## src/rtl/sb_pkg.sv

```systemverilog
// Shared symbol constants, parser state and error encodings, and the CRC-16 byte step
// used by the sideband transaction parser.
package sb_pkg;

    localparam logic [7:0]  DLE      = 8'hFE;
    localparam logic [7:0]  STX_CMD  = 8'h05;
    localparam logic [7:0]  STX_RSP  = 8'h04;
    localparam logic [7:0]  ETX      = 8'h40;
    localparam logic [7:0]  LSE      = 8'h80;
    localparam logic [7:0]  CLSE     = 8'h7F;
    localparam logic [15:0] CRC_INIT = 16'hFFFF;
    localparam logic [15:0] CRC_POLY = 16'h8005;

    typedef enum logic [2:0] {
        ST_DISCONNECT,
        ST_IDLE,
        ST_DLE1,
        ST_AT_BODY,
        ST_AT_DLE,
        ST_LT_BODY
    } sb_state_e;

    typedef enum logic [2:0] {
        ERR_NONE  = 3'd0,
        ERR_SYM   = 3'd1,
        ERR_LEN   = 3'd2,
        ERR_COUNT = 3'd3,
        ERR_CRC   = 3'd4,
        ERR_ESC   = 3'd5,
        ERR_BUSY  = 3'd6
    } sb_err_e;

    // MSB-first, non-reflected CRC-16 update for one byte.
    function automatic logic [15:0] crc16_byte(input logic [15:0] crc, input logic [7:0] data);
        logic [15:0] c;
        c = crc;
        for (int i = 7; i >= 0; i--) begin
            c = {c[14:0], 1'b0} ^ ((c[15] ^ data[i]) ? CRC_POLY : 16'h0000);
        end
        return c;
    endfunction

endpackage

```

## src/rtl/sb_crc16.sv

```systemverilog
// Combinational byte-wide CRC-16 next-state step.
module sb_crc16
    import sb_pkg::*;
(
    input  logic [15:0] crc_in,
    input  logic [7:0]  data_in,
    output logic [15:0] crc_out
);

    always_comb begin
        crc_out = crc16_byte(crc_in, data_in);
    end

endmodule

```

## src/rtl/sb_trans_parser.sv

```systemverilog
// Sideband symbol parser: destuffs AT frames into a payload buffer with length/CRC
// checking, reports LT symbols, and counts dropped frames.
module sb_trans_parser
    import sb_pkg::*;
#(
    parameter int MAX_DATA_BYTES = 64,
    parameter int LEN_W          = 7,
    parameter int CHECK_CRC      = 1
) (
    input  logic             sb_clk,
    input  logic             rst,
    input  logic             sym_valid,
    input  logic [7:0]       sym_data,
    input  logic             sym_error,
    input  logic             tconnect,
    input  logic             tdisconnect,
    output logic             at_valid,
    input  logic             at_ready,
    output logic             at_is_resp,
    output logic             at_write,
    output logic             at_read,
    output logic [7:0]       at_addr,
    output logic [LEN_W-1:0] at_len,
    input  logic [LEN_W-1:0] pl_rd_idx,
    output logic [7:0]       pl_rd_data,
    output logic             lt_valid,
    output logic [7:0]       lt_symbol,
    output logic             trans_error,
    output logic [2:0]       err_code,
    output logic [7:0]       drop_cnt,
    output logic             disconnect
);

    localparam int               CNT_W   = LEN_W + 2;
    localparam logic [LEN_W-1:0] MAX_LEN = LEN_W'(MAX_DATA_BYTES);

    sb_state_e        state_q, state_d;
    logic [CNT_W-1:0] cnt_q, cnt_d;
    logic [15:0]      crc_q, crc_d, crc_rx_q, crc_rx_d, crc_nxt;
    logic [7:0]       addr_q, addr_d;
    logic [LEN_W-1:0] len_q, len_d;
    logic             wnr_q, wnr_d, resp_q, resp_d, taint_q, taint_d;
    logic             at_valid_q, at_valid_d, at_is_resp_q, at_is_resp_d;
    logic             at_write_q, at_write_d, at_read_q, at_read_d;
    logic [7:0]       at_addr_q, at_addr_d;
    logic [LEN_W-1:0] at_len_q, at_len_d;
    logic             lt_valid_q, lt_valid_d, trans_error_q, trans_error_d;
    logic [7:0]       lt_symbol_q, lt_symbol_d, drop_cnt_q, drop_cnt_d;
    logic [2:0]       err_code_q, err_code_d;
    logic             disconnect_q, disconnect_d;
    logic [7:0]       buf_q [MAX_DATA_BYTES];
    logic             buf_we;
    logic [CNT_W-1:0] buf_wa, frame_end;
    logic             len_known, pending;
    logic             start_ev, body_ev, accept_ev, lt_ev;
    sb_err_e          err;

    // Frame length on the wire after destuffing: addr, len byte, data, two CRC bytes.
    assign frame_end = CNT_W'(len_q) + CNT_W'(4);
    assign len_known = (cnt_q >= CNT_W'(2));
    assign pending   = at_valid_q & ~at_ready;

    sb_crc16 u_crc (
        .crc_in  (start_ev ? CRC_INIT : crc_q),
        .data_in (sym_data),
        .crc_out (crc_nxt)
    );

    always_ff @(posedge sb_clk or negedge rst) begin
        if (!rst) begin
            state_q       <= ST_DISCONNECT;
            cnt_q         <= '0;
            crc_q         <= CRC_INIT;
            crc_rx_q      <= '0;
            addr_q        <= '0;
            len_q         <= '0;
            wnr_q         <= 1'b0;
            resp_q        <= 1'b0;
            taint_q       <= 1'b0;
            at_valid_q    <= 1'b0;
            at_is_resp_q  <= 1'b0;
            at_write_q    <= 1'b0;
            at_read_q     <= 1'b0;
            at_addr_q     <= '0;
            at_len_q      <= '0;
            lt_valid_q    <= 1'b0;
            lt_symbol_q   <= '0;
            trans_error_q <= 1'b0;
            err_code_q    <= '0;
            drop_cnt_q    <= '0;
            disconnect_q  <= 1'b1;
        end else begin
            state_q       <= state_d;
            cnt_q         <= cnt_d;
            crc_q         <= crc_d;
            crc_rx_q      <= crc_rx_d;
            addr_q        <= addr_d;
            len_q         <= len_d;
            wnr_q         <= wnr_d;
            resp_q        <= resp_d;
            taint_q       <= taint_d;
            at_valid_q    <= at_valid_d;
            at_is_resp_q  <= at_is_resp_d;
            at_write_q    <= at_write_d;
            at_read_q     <= at_read_d;
            at_addr_q     <= at_addr_d;
            at_len_q      <= at_len_d;
            lt_valid_q    <= lt_valid_d;
            lt_symbol_q   <= lt_symbol_d;
            trans_error_q <= trans_error_d;
            err_code_q    <= err_code_d;
            drop_cnt_q    <= drop_cnt_d;
            disconnect_q  <= disconnect_d;
        end
    end

    always_comb begin
        state_d   = state_q;
        err       = ERR_NONE;
        start_ev  = 1'b0;
        body_ev   = 1'b0;
        accept_ev = 1'b0;
        lt_ev     = 1'b0;
        if (tdisconnect) begin
            state_d = ST_DISCONNECT;
        end else if (state_q == ST_DISCONNECT) begin
            if (tconnect) state_d = ST_IDLE;
        end else if (sym_valid) begin
            if (sym_error) begin
                err     = ERR_SYM;
                state_d = ST_IDLE;
            end else begin
                case (state_q)
                    ST_IDLE: if (sym_data == DLE) state_d = ST_DLE1;
                    ST_DLE1: begin
                        if (sym_data == STX_CMD || sym_data == STX_RSP) begin
                            state_d  = ST_AT_BODY;
                            start_ev = 1'b1;
                        end else if (sym_data == LSE) begin
                            state_d  = ST_LT_BODY;
                            start_ev = 1'b1;
                        end else if (sym_data != DLE) begin
                            state_d = ST_IDLE;
                        end
                    end
                    ST_AT_BODY: begin
                        if (sym_data == DLE) state_d = ST_AT_DLE;
                        else body_ev = 1'b1;
                    end
                    ST_AT_DLE: begin
                        state_d = ST_IDLE;
                        if (sym_data == DLE) begin
                            state_d = ST_AT_BODY;
                            body_ev = 1'b1;
                        end else if (sym_data == ETX) begin
                            if (!len_known || cnt_q != frame_end) err = ERR_COUNT;
                            else if (CHECK_CRC != 0 && crc_q != crc_rx_q) err = ERR_CRC;
                            else if (pending || taint_q) err = ERR_BUSY;
                            else accept_ev = 1'b1;
                        end else begin
                            err = ERR_ESC;
                        end
                    end
                    ST_LT_BODY: begin
                        if (cnt_q == '0) begin
                            lt_ev = 1'b1;
                        end else begin
                            state_d = ST_IDLE;
                            if (sym_data != CLSE) err = ERR_ESC;
                        end
                    end
                    default: state_d = ST_IDLE;
                endcase
                // Overrun and oversized length abort at the offending byte.
                if (body_ev) begin
                    if (len_known && cnt_q == frame_end) err = ERR_COUNT;
                    else if (cnt_q == CNT_W'(1) && sym_data[LEN_W-1:0] > MAX_LEN) err = ERR_LEN;
                    if (err != ERR_NONE) state_d = ST_IDLE;
                end
            end
        end
    end

    always_comb begin
        cnt_d         = cnt_q;
        crc_d         = crc_q;
        crc_rx_d      = crc_rx_q;
        addr_d        = addr_q;
        len_d         = len_q;
        wnr_d         = wnr_q;
        resp_d        = resp_q;
        taint_d       = taint_q;
        at_valid_d    = at_valid_q & ~at_ready;
        at_is_resp_d  = at_is_resp_q;
        at_write_d    = at_write_q;
        at_read_d     = at_read_q;
        at_addr_d     = at_addr_q;
        at_len_d      = at_len_q;
        lt_valid_d    = 1'b0;
        lt_symbol_d   = lt_symbol_q;
        trans_error_d = 1'b0;
        err_code_d    = err_code_q;
        drop_cnt_d    = drop_cnt_q;
        disconnect_d  = (state_d == ST_DISCONNECT);
        buf_we        = 1'b0;
        buf_wa        = cnt_q - CNT_W'(2);
        if (start_ev) begin
            cnt_d   = '0;
            crc_d   = crc_nxt;
            resp_d  = (sym_data == STX_RSP);
            taint_d = 1'b0;
        end
        if (body_ev && err == ERR_NONE) begin
            cnt_d = cnt_q + CNT_W'(1);
            if (!len_known || cnt_q < frame_end - CNT_W'(2)) crc_d = crc_nxt;
            if (cnt_q == '0) begin
                addr_d = sym_data;
            end else if (cnt_q == CNT_W'(1)) begin
                wnr_d = sym_data[7];
                len_d = sym_data[LEN_W-1:0];
            end else if (cnt_q < frame_end - CNT_W'(2)) begin
                // Never overwrite the payload of a frame the consumer has not taken yet.
                if (pending) taint_d = 1'b1;
                else buf_we = 1'b1;
            end else if (cnt_q == frame_end - CNT_W'(2)) begin
                crc_rx_d[7:0] = sym_data;
            end else begin
                crc_rx_d[15:8] = sym_data;
            end
        end
        if (lt_ev) begin
            lt_valid_d  = 1'b1;
            lt_symbol_d = sym_data;
            cnt_d       = cnt_q + CNT_W'(1);
        end
        if (accept_ev) begin
            at_valid_d   = 1'b1;
            at_is_resp_d = resp_q;
            at_write_d   = wnr_q & ~resp_q;
            at_read_d    = ~wnr_q & ~resp_q;
            at_addr_d    = addr_q;
            at_len_d     = len_q;
        end
        if (err != ERR_NONE) begin
            trans_error_d = 1'b1;
            err_code_d    = err;
            if (drop_cnt_q != 8'hFF) drop_cnt_d = drop_cnt_q + 8'd1;
        end
    end

    generate
        for (genvar gi = 0; gi < MAX_DATA_BYTES; gi++) begin : g_buf
            always_ff @(posedge sb_clk) begin
                if (buf_we && buf_wa == CNT_W'(gi)) buf_q[gi] <= sym_data;
            end
        end
    endgenerate

    always_comb begin
        pl_rd_data = 8'h00;
        for (int i = 0; i < MAX_DATA_BYTES; i++) begin
            if (pl_rd_idx == LEN_W'(i) && pl_rd_idx < at_len_q) pl_rd_data = buf_q[i];
        end
    end

    assign at_valid    = at_valid_q;
    assign at_is_resp  = at_is_resp_q;
    assign at_write    = at_write_q;
    assign at_read     = at_read_q;
    assign at_addr     = at_addr_q;
    assign at_len      = at_len_q;
    assign lt_valid    = lt_valid_q;
    assign lt_symbol   = lt_symbol_q;
    assign trans_error = trans_error_q;
    assign err_code    = err_code_q;
    assign drop_cnt    = drop_cnt_q;
    assign disconnect  = disconnect_q;

endmodule
```

## config.mk

```make
export PLATFORM = ihp-sg13g2
export DESIGN_NAME = sb_trans_parser
export DESIGN_NICKNAME = d
export VERILOG_FILES = /design/src/rtl/sb_pkg.sv /design/src/rtl/sb_crc16.sv /design/src/rtl/sb_trans_parser.sv
export SDC_FILE = /design/constraint.sdc
export NUM_CORES = 1
export LEC_CHECK = 0
export ABC_AREA = 1
export BUFFER_PORTS_ARGS = -buffer_cell sg13g2_buf_4
export CAP_MARGIN = 20
export CORE_MARGIN = 20
export CORE_UTILIZATION = 40
export CTS_CLUSTER_DIAMETER = 80
export DETAILED_ROUTE_END_ITERATION = 10
export GPL_TIMING_DRIVEN = 1
export PLACE_DENSITY_LB_ADDON = 0.08
export SKIP_LAST_GASP = 1
export SYNTH_ARGS = -nofsm -noshare
export SYNTH_HDL_FRONTEND = slang
export SYNTH_HIERARCHICAL = 1
export SYNTH_SLANG_ARGS = --single-unit
```

## constraint.sdc

```tcl
create_clock -name sb_clk -period 2.43 [get_ports sb_clk]
set_input_delay 0.1215 -clock sb_clk [delete_from_list [all_inputs] [get_ports sb_clk]]
set_output_delay 0.1215 -clock sb_clk [all_outputs]
set_load 0.02 [all_outputs]
```

==> results of run 1 <==
[final cells by class]
type | count | area (um2)
inverters | 461 | 2540
fillers | 10100 | 84100
flip-flops and latches | 615 | 30100
clock buffers | 122 | 5430
multi-input cells | 3112 | 32000
repair buffers | 974 | 10900
tie cells | 512 | 3720
clock inverters | 15 | 92.5
[critical path: cells and delay by family (launching register included)]
kind / cells / cell delay [ps]
AOI/OAI and AO/OA: 4 / 290
and+or+nand+nor: 11 / 1010
DFF: 1 / 180
buffers and inverters: 5 / 540
[state kept, by name (all words and copies together) (netlist names), 3 cells and up]
signal and count:
len_q 7, crc_q 16, addr_q 8, drop_cnt 8
at_len 7, err_code 3, cnt_q 9, crc_rx_q 16
at_addr 8, lt_symbol 8, buf_q 512, state_q 3
[final timing paths]
| path | start | endpoint | slack [ps] | depth (start not counted) |
|---|---|---|---|---|
| max | at_len[2]$_DFFE_PN0P_ | pl_rd_data[5] | -70 | 20 |
| min | sym_error | state_q[2]$_DFF_PN0_ | 110 | 4 |
| max reg2reg | len_q[2]$_DFFE_PN0P_ | buf_q[0][34]$_DFFE_PP_ | 110 | 21 |
| min reg2reg | addr_q[6]$_DFFE_PN0P_ | addr_q[6]$_DFFE_PN0P_ | 290 | 2 |
| max in group asynchronous | rst | lt_valid$_DFF_PN0_ | 1310 | 5 |
| min in group asynchronous | rst | lt_symbol[4]$_DFFE_PN0P_ | 380 | 2 |
[per-stage QoR]
| stage | std cells | hold WS [ps] | total power (uW) |
|---|---|---|---|
| global route | 5811 | 34.1 | 25600 |
| CTS | 5796 | 17.3 | 25100 |
| floorplan | 5182 | 219 | 14200 |
| detailed placement | 5640 | 276 | 14500 |
| finish | 5811 | 113 | 25100 |
| global placement | 5639 | 270 | 14500 |
[timing repair]
action,in CTS,in global routing
hold buffers,8,0
setup buffers,18,18
gates resized for setup,394,172
setup endpoints to repair,375,529
pin swaps,68,49
endpoints found under the hold margin,12,0
[cell families after synthesis]
logic type	synth area share, %
buf+inv	12.2
xor+xnor	1.06
other cells	0.0106
simple gates	39.3
compound gates	3.39
flops	43.9
mux	0.238
[layout by cell type (no fill, tap or decap), types with 4 or more instances in the layout]
master	n
sg13g2_o21ai_1	80
sg13g2_buf_4	137
sg13g2_nand2_1	342
sg13g2_dfrbpq_1	606
sg13g2_inv_2	15
sg13g2_nand2b_1	13
sg13g2_buf_1	508
sg13g2_nor2_1	244
sg13g2_nand4_1	574
sg13g2_buf_2	202
sg13g2_buf_8	104
sg13g2_mux2_1	9
sg13g2_nor3_2	120
sg13g2_xor2_1	9
sg13g2_a21o_1	4
sg13g2_nor2b_1	7
sg13g2_buf_16	137
sg13g2_xnor2_1	41
sg13g2_tiehi	512
sg13g2_nor4_2	7
sg13g2_dfrbpq_2	9
sg13g2_nor3_1	275
sg13g2_and2_1	9
sg13g2_a21oi_2	48
sg13g2_nand3_1	38
sg13g2_nor2_2	114
sg13g2_a22oi_1	9
sg13g2_inv_1	458
sg13g2_nand2_2	1050
sg13g2_a21oi_1	107
sg13g2_dlygate4sd3_1	8
[routing by layer]
metal,global-route usage [%],up-vias
Metal1,-,17500
Metal2,30.9,16900
Metal3,22.6,1135
Metal4,0.523,55
Metal5,0.181,-
[power breakdown]
group | switching (uW) | internal, uW
sequential | 21.1 | 13700
combinational | 472 | 159
clock | 3560 | 7150
[synth_stat cells (2+ instances only)]
cell / n / area share, %
sg13g2_nand2_2: 977 / 15
sg13g2_dfrbpq_1: 615 / 44
sg13g2_nand4_1: 574 / 9.1
sg13g2_inv_1: 451 / 3.6
sg13g2_nand2_1: 415 / 4.4
sg13g2_nor3_1: 394 / 5.2
sg13g2_nor2_1: 352 / 3.7
sg13g2_buf_1: 178 / 1.9
sg13g2_buf_2: 166 / 2.2
sg13g2_a21oi_1: 154 / 2.0
sg13g2_buf_4: 89 / 1.9
sg13g2_o21ai_1: 80 / 1.1
sg13g2_xnor2_1: 41 / 0.87
sg13g2_nand3_1: 38 / 0.50
sg13g2_buf_16: 26 / 1.7
sg13g2_buf_8: 23 / 0.79
sg13g2_nand2b_1: 13 / 0.17
sg13g2_and2_1: 10 / 0.13
sg13g2_a22oi_1: 9 / 0.14
sg13g2_mux2_1: 9 / 0.24
sg13g2_xor2_1: 9 / 0.19
sg13g2_nor2b_1: 8 / 0.11
sg13g2_inv_2: 7 / 0.074
sg13g2_nor4_2: 7 / 0.22
sg13g2_nor2_2: 6 / 0.095
sg13g2_a21o_1: 4 / 0.074
sg13g2_a221oi_1: 3 / 0.063
sg13g2_inv_4: 3 / 0.048
sg13g2_nor4_1: 3 / 0.048
sg13g2_nand3b_1: 2 / 0.037
==> tab_implementation.tex, run 1 <==
\begin{tabular}{lr}
\hline
Metric & Value \\
\hline
\multicolumn{2}{l}{\textbf{Finish}} \\
Layout cell share with drive strength beyond 1 & 33.5\% \\
Final nets & just under 6000 \\
Layout area overhead & 23.4\% \\
N\_diodes & 0 \\
Final std cell area, no fill & between 0.08 and 0.09 mm2 \\
Final design utilization & between 50\% and 60\% \\
\multicolumn{2}{l}{\textbf{Place}} \\
Post-placement setup slack & -192 ps \\
Post-placement cell area & roughly 0.076 mm2 \\
Placed wire-length estimate & between 150000 and 200000 um \\
Number of input and output port buffers inserted & 70 \\
Weighted congestion reported at the end of routability-driven placement & approximately 0.54 \\
\multicolumn{2}{l}{\textbf{Drt}} \\
Antenna Nets Post-Route & 0 \\
Top routing layer in use & Metal5 \\
Total iterations of the first detailed-routing run & 5 \\
Via-per-instance ratio & around 6 \\
Sum of routed wire length over all layers & around 220000 um \\
Detail Route Metal4 WL & around 11000 um \\
Length of routed Metal3 wiring & 101000 um \\
Per-cell routed wire length & between 30 and 40 um \\
Wire length on Metal2 & 104000 um \\
Number of vias in the routed layout & approximately 36000 \\
DRC marker count from the first detailed-route iteration & between 2000 and 3000 \\
DRC violations left & 0 \\
\multicolumn{2}{l}{\textbf{Status}} \\
Run status & complete, but fails checks \\
Failing checks & fanout limit, setup timing \\
\multicolumn{2}{l}{\textbf{Logic synthesis}} \\
Seq/Total Area, Yosys & 43.9\% \\
Flip-flop and latch count after synthesis & 615 \\
Post-synthesis average cell area & around 15 um2 \\
Number of distinct library cell variants in the gate-level netlist after synthesis & 35 \\
Gate count after technology mapping & between 4000 and 5000 \\
Netlist area before placement & around 0.07 mm2 \\
Primary FF master, synth & sg13g2\_dfrbpq\_1 \\
Synth warn & 4 \\
\multicolumn{2}{l}{\textbf{Clock network}} \\
TritonCTS clock tree & built \\
Clock-pin slew of the registers on the worst-case setup and hold paths & approximately 30 ps \\
Level count of the clock H-tree & 4 \\
Clock root buffer master & sg13g2\_buf\_16 \\
Maximum buffer depth of the clock tree & 3 \\
Clk sink count & between 600 and 700 \\
Number of buffers added by the clock tree synthesis step & 101 \\
Source-to-sink clock delay at the later pin of the worst-skew pair & about 360 ps \\
\multicolumn{2}{l}{\textbf{Floorplan}} \\
Starting density of the core & between 40\% and 50\% \\
Total die area & approximately 0.21 mm2 \\
Horizontal die dimension & between 400 and 500 um \\
Site row count & roughly 110 \\
Total I/O pin count & around 70 \\
Area of the placeable core & roughly 0.17 mm2 \\
Die extent in y & between 400 and 500 um \\
Well-tap cell count & 0 \\
\multicolumn{2}{l}{\textbf{STA}} \\
Maximum clock skew at final layout & between 10 and 15 ps \\
Final clock period utilization by the worst path & 103\% \\
Fin Setup TNS & -275 ps \\
Number of max-slew violations in the final report & 0 \\
Relative slew slack & between 80\% and 90\% \\
Number of hold violations in the final report & 0 \\
Final worst-path setup slack & -74.0 ps \\
Setup repair after global routing missed its margin & true \\
Number of max-fanout violations in the final report & 1 \\
Final min period & about 2500 ps \\
Measured slew at the worst slew-check pin & between 400 and 500 ps \\
Fmax & between 300 and 400 MHz \\
Final setup violation count & 8 \\
\multicolumn{2}{l}{\textbf{Setup path}} \\
Worst path arrival time & 2380 ps \\
Endpoint type of the worst setup path & output pin \\
Crit Path Max Fanout & 8 \\
Most common cell type on the critical path & sg13g2\_nand2\_1 \\
Library cell contributing the largest single delay on the critical path & sg13g2\_dfrbpq\_2 \\
Startpoint type of the worst setup path & register \\
Critical Path RT & $\sim$2300 ps \\
CP Cell Sequence & nand2b\_1, nand2\_1, o21ai\_1, nand2\_1, o21ai\_1, o21ai\_1, a22oi\_1, buf\_1, nand3\_1, buf\_8, buf\_16, buf\_2, nor3\_1, nor2\_1, nand2\_1, nor2\_1, nand2\_1, nor2\_2, nand2\_2, buf\_8 \\
Critical path start-end classification & reg2out \\
Worst stage delay on the critical path & 180 ps \\
\multicolumn{2}{l}{\textbf{Min path}} \\
Min-Delay Path Class & in2reg \\
\multicolumn{2}{l}{\textbf{Global routing}} \\
Number of global-route vias before repair & around 36000 \\
Pin count of the biggest net entering global routing & 17 \\
First-pass GRT wire length & $\sim$300000 um \\
Number of antenna violations at the first check in global routing & 0 \\
Total track usage & a little over an eighth \\
Total grt overflow & 0 \\
\multicolumn{2}{l}{\textbf{Power and ir drop}} \\
Leakage & between 5 and 6 uW \\
Peak supply drop & between 0.015 and 0.02 V \\
Pwr/cell area & between 200 and 300 mW/mm2 \\
\multicolumn{2}{l}{\textbf{Flow run}} \\
Number of maximum-capacitance constraint violations & 0 \\
\hline
\end{tabular}
(Power assumes the default switching activity.)
==> run 2: changes to the inputs <==
- TNS_END_PERCENT: default -> 1
==> tab_implementation.tex, run 2 (synthesis gave the netlist of run 1 again) <==
\begin{tabular}{lr}
\hline
Metric & Value \\
\hline
\multicolumn{2}{l}{\textbf{Status}} \\
Run status & complete, but fails checks \\
Failing checks & fanout limit, setup timing \\
\multicolumn{2}{l}{\textbf{Global routing}} \\
Pin count of the biggest net entering global routing & 17 \\
First-pass GRT wire length & 303000 um \\
Total grt overflow & 0 \\
Total track usage & 13.3\% \\
Number of global-route vias before repair & 35900 \\
Number of antenna violations at the first check in global routing & 0 \\
\multicolumn{2}{l}{\textbf{Floorplan}} \\
Horizontal die dimension & approximately 450 um \\
Total I/O pin count & 71 \\
Site row count & 108 \\
Total die area & 0.206 mm2 \\
Die extent in y & 454 um \\
Starting density of the core & slightly above 40\% \\
Area of the placeable core & 0.169 mm2 \\
Well-tap cell count & 0 \\
\multicolumn{2}{l}{\textbf{STA}} \\
Worst hold slack & 111 ps \\
Relative slew slack & between 80\% and 90\% \\
Number of hold violations in the final report & 0 \\
Final clock period utilization by the worst path & 103\% \\
Fmax & approximately 400 MHz \\
Number of max-fanout violations in the final report & 1 \\
Number of max-slew violations in the final report & 0 \\
Fin Setup TNS & -459 ps \\
Final worst-path setup slack & -72.4 ps \\
Final min period & about 2500 ps \\
Maximum clock skew at final layout & 7.72 ps \\
Measured slew at the worst slew-check pin & around 500 ps \\
Final setup violation count & 8 \\
Setup repair after global routing missed its margin & true \\
\multicolumn{2}{l}{\textbf{Drt}} \\
DRC violations left & 0 \\
Sum of routed wire length over all layers & 217000 um \\
Length of routed Metal3 wiring & between 100000 and 150000 um \\
Antenna Nets Post-Route & 0 \\
Detail Route Metal4 WL & approximately 11000 um \\
Per-cell routed wire length & between 30 and 40 um \\
Via-per-instance ratio & 6.11 \\
Total iterations of the first detailed-routing run & 5 \\
Wire length on Metal2 & 104000 um \\
Number of vias in the routed layout & 35500 \\
DRC marker count from the first detailed-route iteration & between 2000 and 3000 \\
\multicolumn{2}{l}{\textbf{Finish}} \\
Final nets & $\sim$5800 \\
Flip-flop count of the largest register after layout & 512 \\
Layout area overhead & 22.5\% \\
Layout cell share with drive strength beyond 1 & 32.5\% \\
N\_diodes & 0 \\
Most common library cell in the layout ignoring fill and taps & sg13g2\_nand2\_2 \\
Largest registers & buf\_q: 512 flops, crc\_q: 16 flops, crc\_rx\_q: 16 flops \\
Most used cells in the layout excluding fill and tap cells & 1042 x sg13g2\_nand2\_2, 607 x sg13g2\_dfrbpq\_1, 574 x sg13g2\_nand4\_1 \\
Final design utilization & roughly half \\
Register name with the most flops & buf\_q \\
\multicolumn{2}{l}{\textbf{Clock network}} \\
TritonCTS clock tree & built \\
Source-to-sink clock delay at the later pin of the worst-skew pair & 360 ps \\
Maximum buffer depth of the clock tree & 3 \\
Level count of the clock H-tree & 4 \\
Number of buffers added by the clock tree synthesis step & 101 \\
Clock root buffer master & sg13g2\_buf\_16 \\
Clk sink count & between 600 and 700 \\
Clock-pin slew of the registers on the worst-case setup and hold paths & 30 ps \\
\multicolumn{2}{l}{\textbf{Setup path}} \\
Cell count of the worst reg-to-reg path & 11 \\
Startpoint of the most critical register-to-register path & cnt\_q[3]\$\_DFFE\_PN0P\_ \\
Crit Path Max Fanout & 8 \\
Startpoint type of the worst setup path & register \\
Worst path arrival time & $\sim$2400 ps \\
R2r setup slk & roughly 30 ps \\
Reg-to-reg endpoint & buf\_q[1][246]\$\_DFFE\_PP\_ \\
Endpoint type of the worst setup path & output pin \\
Critical Path RT & 2310 ps \\
Critical path start-end classification & reg2out \\
\multicolumn{2}{l}{\textbf{Place}} \\
Number of input and output port buffers inserted & 70 \\
Placed wire-length estimate & approximately 170000 um \\
Weighted congestion reported at the end of routability-driven placement & 0.543 \\
\multicolumn{2}{l}{\textbf{Power and ir drop}} \\
Peak supply drop & around 0.011 V \\
Leakage & just under 6 uW \\
Pwr/cell area & 299 mW/mm2 \\
\multicolumn{2}{l}{\textbf{Min path}} \\
Hold wc startpoint & sym\_error \\
Hold Path Cell Cnt & 4 \\
Min-Delay Path Class & in2reg \\
Capture endpoint of the worst hold path & state\_q[2]\$\_DFF\_PN0\_ \\
\multicolumn{2}{l}{\textbf{Flow run}} \\
Number of maximum-capacitance constraint violations & 0 \\
\hline
\end{tabular}
-- run 2: worst max-delay path by stage --
stage,startpoint,end,slack [ps]
after floorplan,sym_data[6],crc_q[15]$_DFF_PN1_,340
after global placement,len_q[2]$_DFFE_PN0P_,buf_q[1][155]$_DFFE_PP_,-60
after global routing,at_len[1]$_DFFE_PN0P_,pl_rd_data[1],-330
after detailed placement,at_len[1]$_DFFE_PN0P_,pl_rd_data[4],-190
final,at_len[1]$_DFFE_PN0P_,pl_rd_data[3],-70
after CTS,at_len[2]$_DFFE_PN0P_,pl_rd_data[1],-130
-- run 2: metrics by stage --
| step | area, um2 | total power (uW) | cells | worst slack, ps |
|---|---|---|---|---|
| after floorplan | 72400 | 14200 | 5182 | 341 |
| after global placement | 75700 | 14500 | 5639 | -60.0 |
| after detailed placement | 75700 | 14500 | 5640 | -192 |
| after CTS | 83400 | 25100 | 5796 | -127 |
| after global routing | 84100 | 25600 | 5808 | -334 |
| final | 84100 | 25100 | 5808 | -72.4 |
-- run 2: timing repair --
| item | CTS | global route |
|---|---|---|
| gates resized for setup | 352 | 103 |
| hold endpoints to repair | 12 | 0 |
| pin swaps | 55 | 41 |
| hold buffers | 8 | 0 |
| setup buffers | 16 | 13 |
| cloned | 0 | 0 |
| endpoints found under the setup margin | 375 | 546 |
-- run 2: routing by layer --
layer	vias up	share of wire (%)	GRT usage (%)
Metal1	17500	-	-
Metal2	16800	48	30.8
Metal3	1152	47	22.6
Metal4	42	5.1	0.593
Metal5	-	0.45	0.161
-- run 2: cell type report --
class	count	area [um2]
tie cells	512	3720
repair buffers	971	10400
fillers	10100	84800
inverters	461	2540
flip-flops and latches	615	30100
clock inverters	15	92.5
multi-input cells	3112	31800
clock buffers	122	5430
-- run 2: critical path, stage by stage (launching register included) --
cell and delay (ps):
sg13g2_dfrbpq_2 200, sg13g2_nand2b_1 70, sg13g2_nand2_1 50, sg13g2_o21ai_1 90, sg13g2_nand2_1 60, sg13g2_o21ai_1 50, sg13g2_o21ai_1 70, sg13g2_a22oi_1 150
sg13g2_buf_1 110, sg13g2_nand3_1 110, sg13g2_buf_8 150, sg13g2_buf_16 90, sg13g2_buf_2 120, sg13g2_nor3_1 160, sg13g2_a21oi_1 160, sg13g2_nand2_1 70
sg13g2_nor2_1 50, sg13g2_nand2_2 40, sg13g2_nor2_2 40, sg13g2_nand2_2 70, sg13g2_buf_8 100
-- run 2: report_power, final --
part           internal [uW]  switching [uW]  total (uW)
Clock                   7150            3570       10700
Combinational            157             471         629
Sequential             13700            21.1       13800
Total                  21100            4060       25100
==> run 3: changes to the inputs <==
- PLACE_DENSITY_LB_ADDON: 0.08 -> default
==> tab_implementation.tex, run 3 (synthesis gave the netlist of run 1 again) <==
\begin{tabular}{lr}
\hline
Metric & Value \\
\hline
\multicolumn{2}{l}{\textbf{Status}} \\
Run status & complete, but fails checks \\
Failing checks & fanout limit, setup timing \\
\multicolumn{2}{l}{\textbf{Min path}} \\
Min-Delay Path Class & reg2reg \\
Hold Path Cell Cnt & 2 \\
Capture endpoint of the worst hold path & lt\_symbol[2]\$\_DFFE\_PN0P\_ \\
Hold wc startpoint & lt\_symbol[2]\$\_DFFE\_PN0P\_ \\
\multicolumn{2}{l}{\textbf{STA}} \\
Worst hold slack & a little under 300 ps \\
Final min period & roughly 2600 ps \\
Relative slew slack & 71.6\% \\
Number of max-fanout violations in the final report & 1 \\
Setup repair after global routing missed its margin & true \\
Final worst-path setup slack & -153 ps \\
Fin Setup TNS & -14620 ps \\
Measured slew at the worst slew-check pin & 712 ps \\
Number of max-slew violations in the final report & 0 \\
Fmax & a little under 400 MHz \\
Final setup violation count & roughly 320 \\
Number of hold violations in the final report & 0 \\
Maximum clock skew at final layout & 96.7 ps \\
Final clock period utilization by the worst path & 106\% \\
\multicolumn{2}{l}{\textbf{Floorplan}} \\
Total die area & just over 0.2 mm2 \\
Well-tap cell count & 0 \\
Area of the placeable core & about 0.17 mm2 \\
Site row count & around 110 \\
Horizontal die dimension & between 400 and 500 um \\
Starting density of the core & between 40\% and 50\% \\
Total I/O pin count & approximately 70 \\
Die extent in y & 454 um \\
\multicolumn{2}{l}{\textbf{Setup path}} \\
Reg-to-reg endpoint & buf\_q[1][23]\$\_DFFE\_PP\_ \\
Worst stage delay on the critical path & around 220 ps \\
Critical Path RT & 2670 ps \\
Most common cell type on the critical path & sg13g2\_nand2\_2 \\
Library cell contributing the largest single delay on the critical path & sg13g2\_dfrbpq\_2 \\
Worst path arrival time & between 2000 and 3000 ps \\
Startpoint type of the worst setup path & register \\
Critical path start-end classification & reg2reg \\
Crit Path Max Fanout & 8 \\
R2r setup slk & -150 ps \\
Startpoint of the most critical register-to-register path & len\_q[2]\$\_DFFE\_PN0P\_ \\
Endpoint type of the worst setup path & register \\
Cell count of the worst reg-to-reg path & 22 \\
CP Cell Sequence & nand2\_2, nor2b\_2, nand3\_1, buf\_4, nand3\_1, nand3\_1, nor2\_2, nand2\_2, nand2\_2, o21ai\_1, nand2\_2, nand4\_1, buf\_4, nor3\_2, buf\_8, buf\_8, buf\_16, buf\_1, nand4\_1, buf\_2, nand2\_2, nand2\_2 \\
\multicolumn{2}{l}{\textbf{Drt}} \\
Total iterations of the first detailed-routing run & 5 \\
Sum of routed wire length over all layers & between 200000 and 250000 um \\
Number of vias in the routed layout & about 36000 \\
DRC marker count from the first detailed-route iteration & $\sim$3000 \\
Antenna Nets Post-Route & 0 \\
Via-per-instance ratio & about 6.3 \\
Per-cell routed wire length & $\sim$35 um \\
DRC violations left & 0 \\
\multicolumn{2}{l}{\textbf{Global routing}} \\
Total track usage & approximately 12\% \\
Number of global-route vias before repair & $\sim$35000 \\
Total grt overflow & 0 \\
First-pass GRT wire length & approximately 290000 um \\
Number of antenna violations at the first check in global routing & 0 \\
Pin count of the biggest net entering global routing & 17 \\
\multicolumn{2}{l}{\textbf{Place}} \\
Number of input and output port buffers inserted & 70 \\
Placed wire-length estimate & approximately 160000 um \\
Post-placement cell area & roughly 0.075 mm2 \\
Weighted congestion reported at the end of routability-driven placement & 0.569 \\
\multicolumn{2}{l}{\textbf{Clock network}} \\
Level count of the clock H-tree & 4 \\
Number of buffers added by the clock tree synthesis step & 100 \\
TritonCTS clock tree & built \\
Maximum buffer depth of the clock tree & 3 \\
Clk sink count & a little over 600 \\
Clock root buffer master & sg13g2\_buf\_16 \\
Clock-pin slew of the registers on the worst-case setup and hold paths & about 30 ps \\
Source-to-sink clock delay at the later pin of the worst-skew pair & between 400 and 500 ps \\
\multicolumn{2}{l}{\textbf{Finish}} \\
N\_diodes & 0 \\
Layout area overhead & 20.8\% \\
Fill cell count & 9941 \\
Final design utilization & between 40\% and 50\% \\
Largest registers & buf\_q: 512 flops, crc\_q: 16 flops, crc\_rx\_q: 16 flops \\
Register name with the most flops & buf\_q \\
Final std cell area, no fill & just over 0.08 mm2 \\
Final nets & 5768 \\
Layout cell share with drive strength beyond 1 & between 30\% and 40\% \\
Most used cells in the layout excluding fill and tap cells & 1037 x sg13g2\_nand2\_2, 604 x sg13g2\_dfrbpq\_1, 574 x sg13g2\_nand4\_1 \\
Flip-flop count of the largest register after layout & 512 \\
Most common library cell in the layout ignoring fill and taps & sg13g2\_nand2\_2 \\
\multicolumn{2}{l}{\textbf{Power and ir drop}} \\
Peak supply drop & $\sim$0.020 V \\
Leakage & roughly 6 uW \\
Pwr/cell area & between 300 and 400 mW/mm2 \\
\multicolumn{2}{l}{\textbf{Flow run}} \\
Number of maximum-capacitance constraint violations & 0 \\
\hline
\end{tabular}
run 3: critical path: cells and delay by family (launching register included):
family / cells / cell delay [ps]
buf+inv: 7 / 850
flops: 1 / 220
simple gates: 14 / 1260
compound gates: 1 / 70
run 3: timing repair:
| action | CTS | global route |
|---|---|---|
| resized for setup | 284 | 62 |
| pin swaps | 47 | 27 |
| endpoints found under the setup margin | 513 | 534 |
| cloned | 0 | 0 |
| setup buffers | 13 | 33 |
| hold buffers | 9 | 9 |
| hold endpoints to repair | 17 | 59 |
run 3: cell type report:
cell class | count | area (um2) | area share [%]
Inverter | 461 | 2540 | 3.06
Tie cell | 512 | 3720 | 4.48
Multi-Input combinational cell | 3112 | 31300 | 37.8
Clock buffer | 118 | 5310 | 6.40
Sequential cell | 615 | 30100 | 36.3
Timing Repair Buffer | 944 | 9820 | 11.8
Clock inverter | 15 | 105 | 0.127
run 3: metrics by stage:
step	total power, uW	setup WS [ps]	std cells
after floorplan	14200	341	5182
after global placement	14400	-132	5588
after detailed placement	14400	-178	5589
after CTS	24900	-122	5735
after global routing	25400	-562	5777
final	24900	-153	5777
run 3: metal layers:
| metal | wire length, um | global-route usage (%) | vias up | share of wire (%) |
|---|---|---|---|---|
| Metal4 | 16100 | 0.833 | 79 | 8.0 |
| Metal1 | - | - | 17400 | - |
| Metal5 | 1140 | 0.0732 | - | 0.57 |
| Metal3 | 93800 | 20.8 | 1891 | 47 |
| Metal2 | 89700 | 28.0 | 17100 | 45 |
run 3: worst max path at each step:
stage / startpoint / to / slack (ps) / cells past startpoint
final: len_q[2]$_DFFE_PN0P_ / buf_q[1][23]$_DFFE_PP_ / -150 / 22
after global routing: at_len[1]$_DFFE_PN0P_ / pl_rd_data[5] / -560 / 20
after detailed placement: len_q[2]$_DFFE_PN0P_ / buf_q[1][18]$_DFFE_PP_ / -180 / 19
after CTS: at_len[2]$_DFFE_PN0P_ / pl_rd_data[7] / -120 / 20
after global placement: len_q[2]$_DFFE_PN0P_ / buf_q[1][18]$_DFFE_PP_ / -130 / 19
after floorplan: sym_data[6] / crc_q[15]$_DFF_PN1_ / 340 / 20
run 3: power by group:
group / switching, uW / internal (uW)
combinational: 460 / 161
clock: 3510 / 7010
sequential: 22.0 / 13700
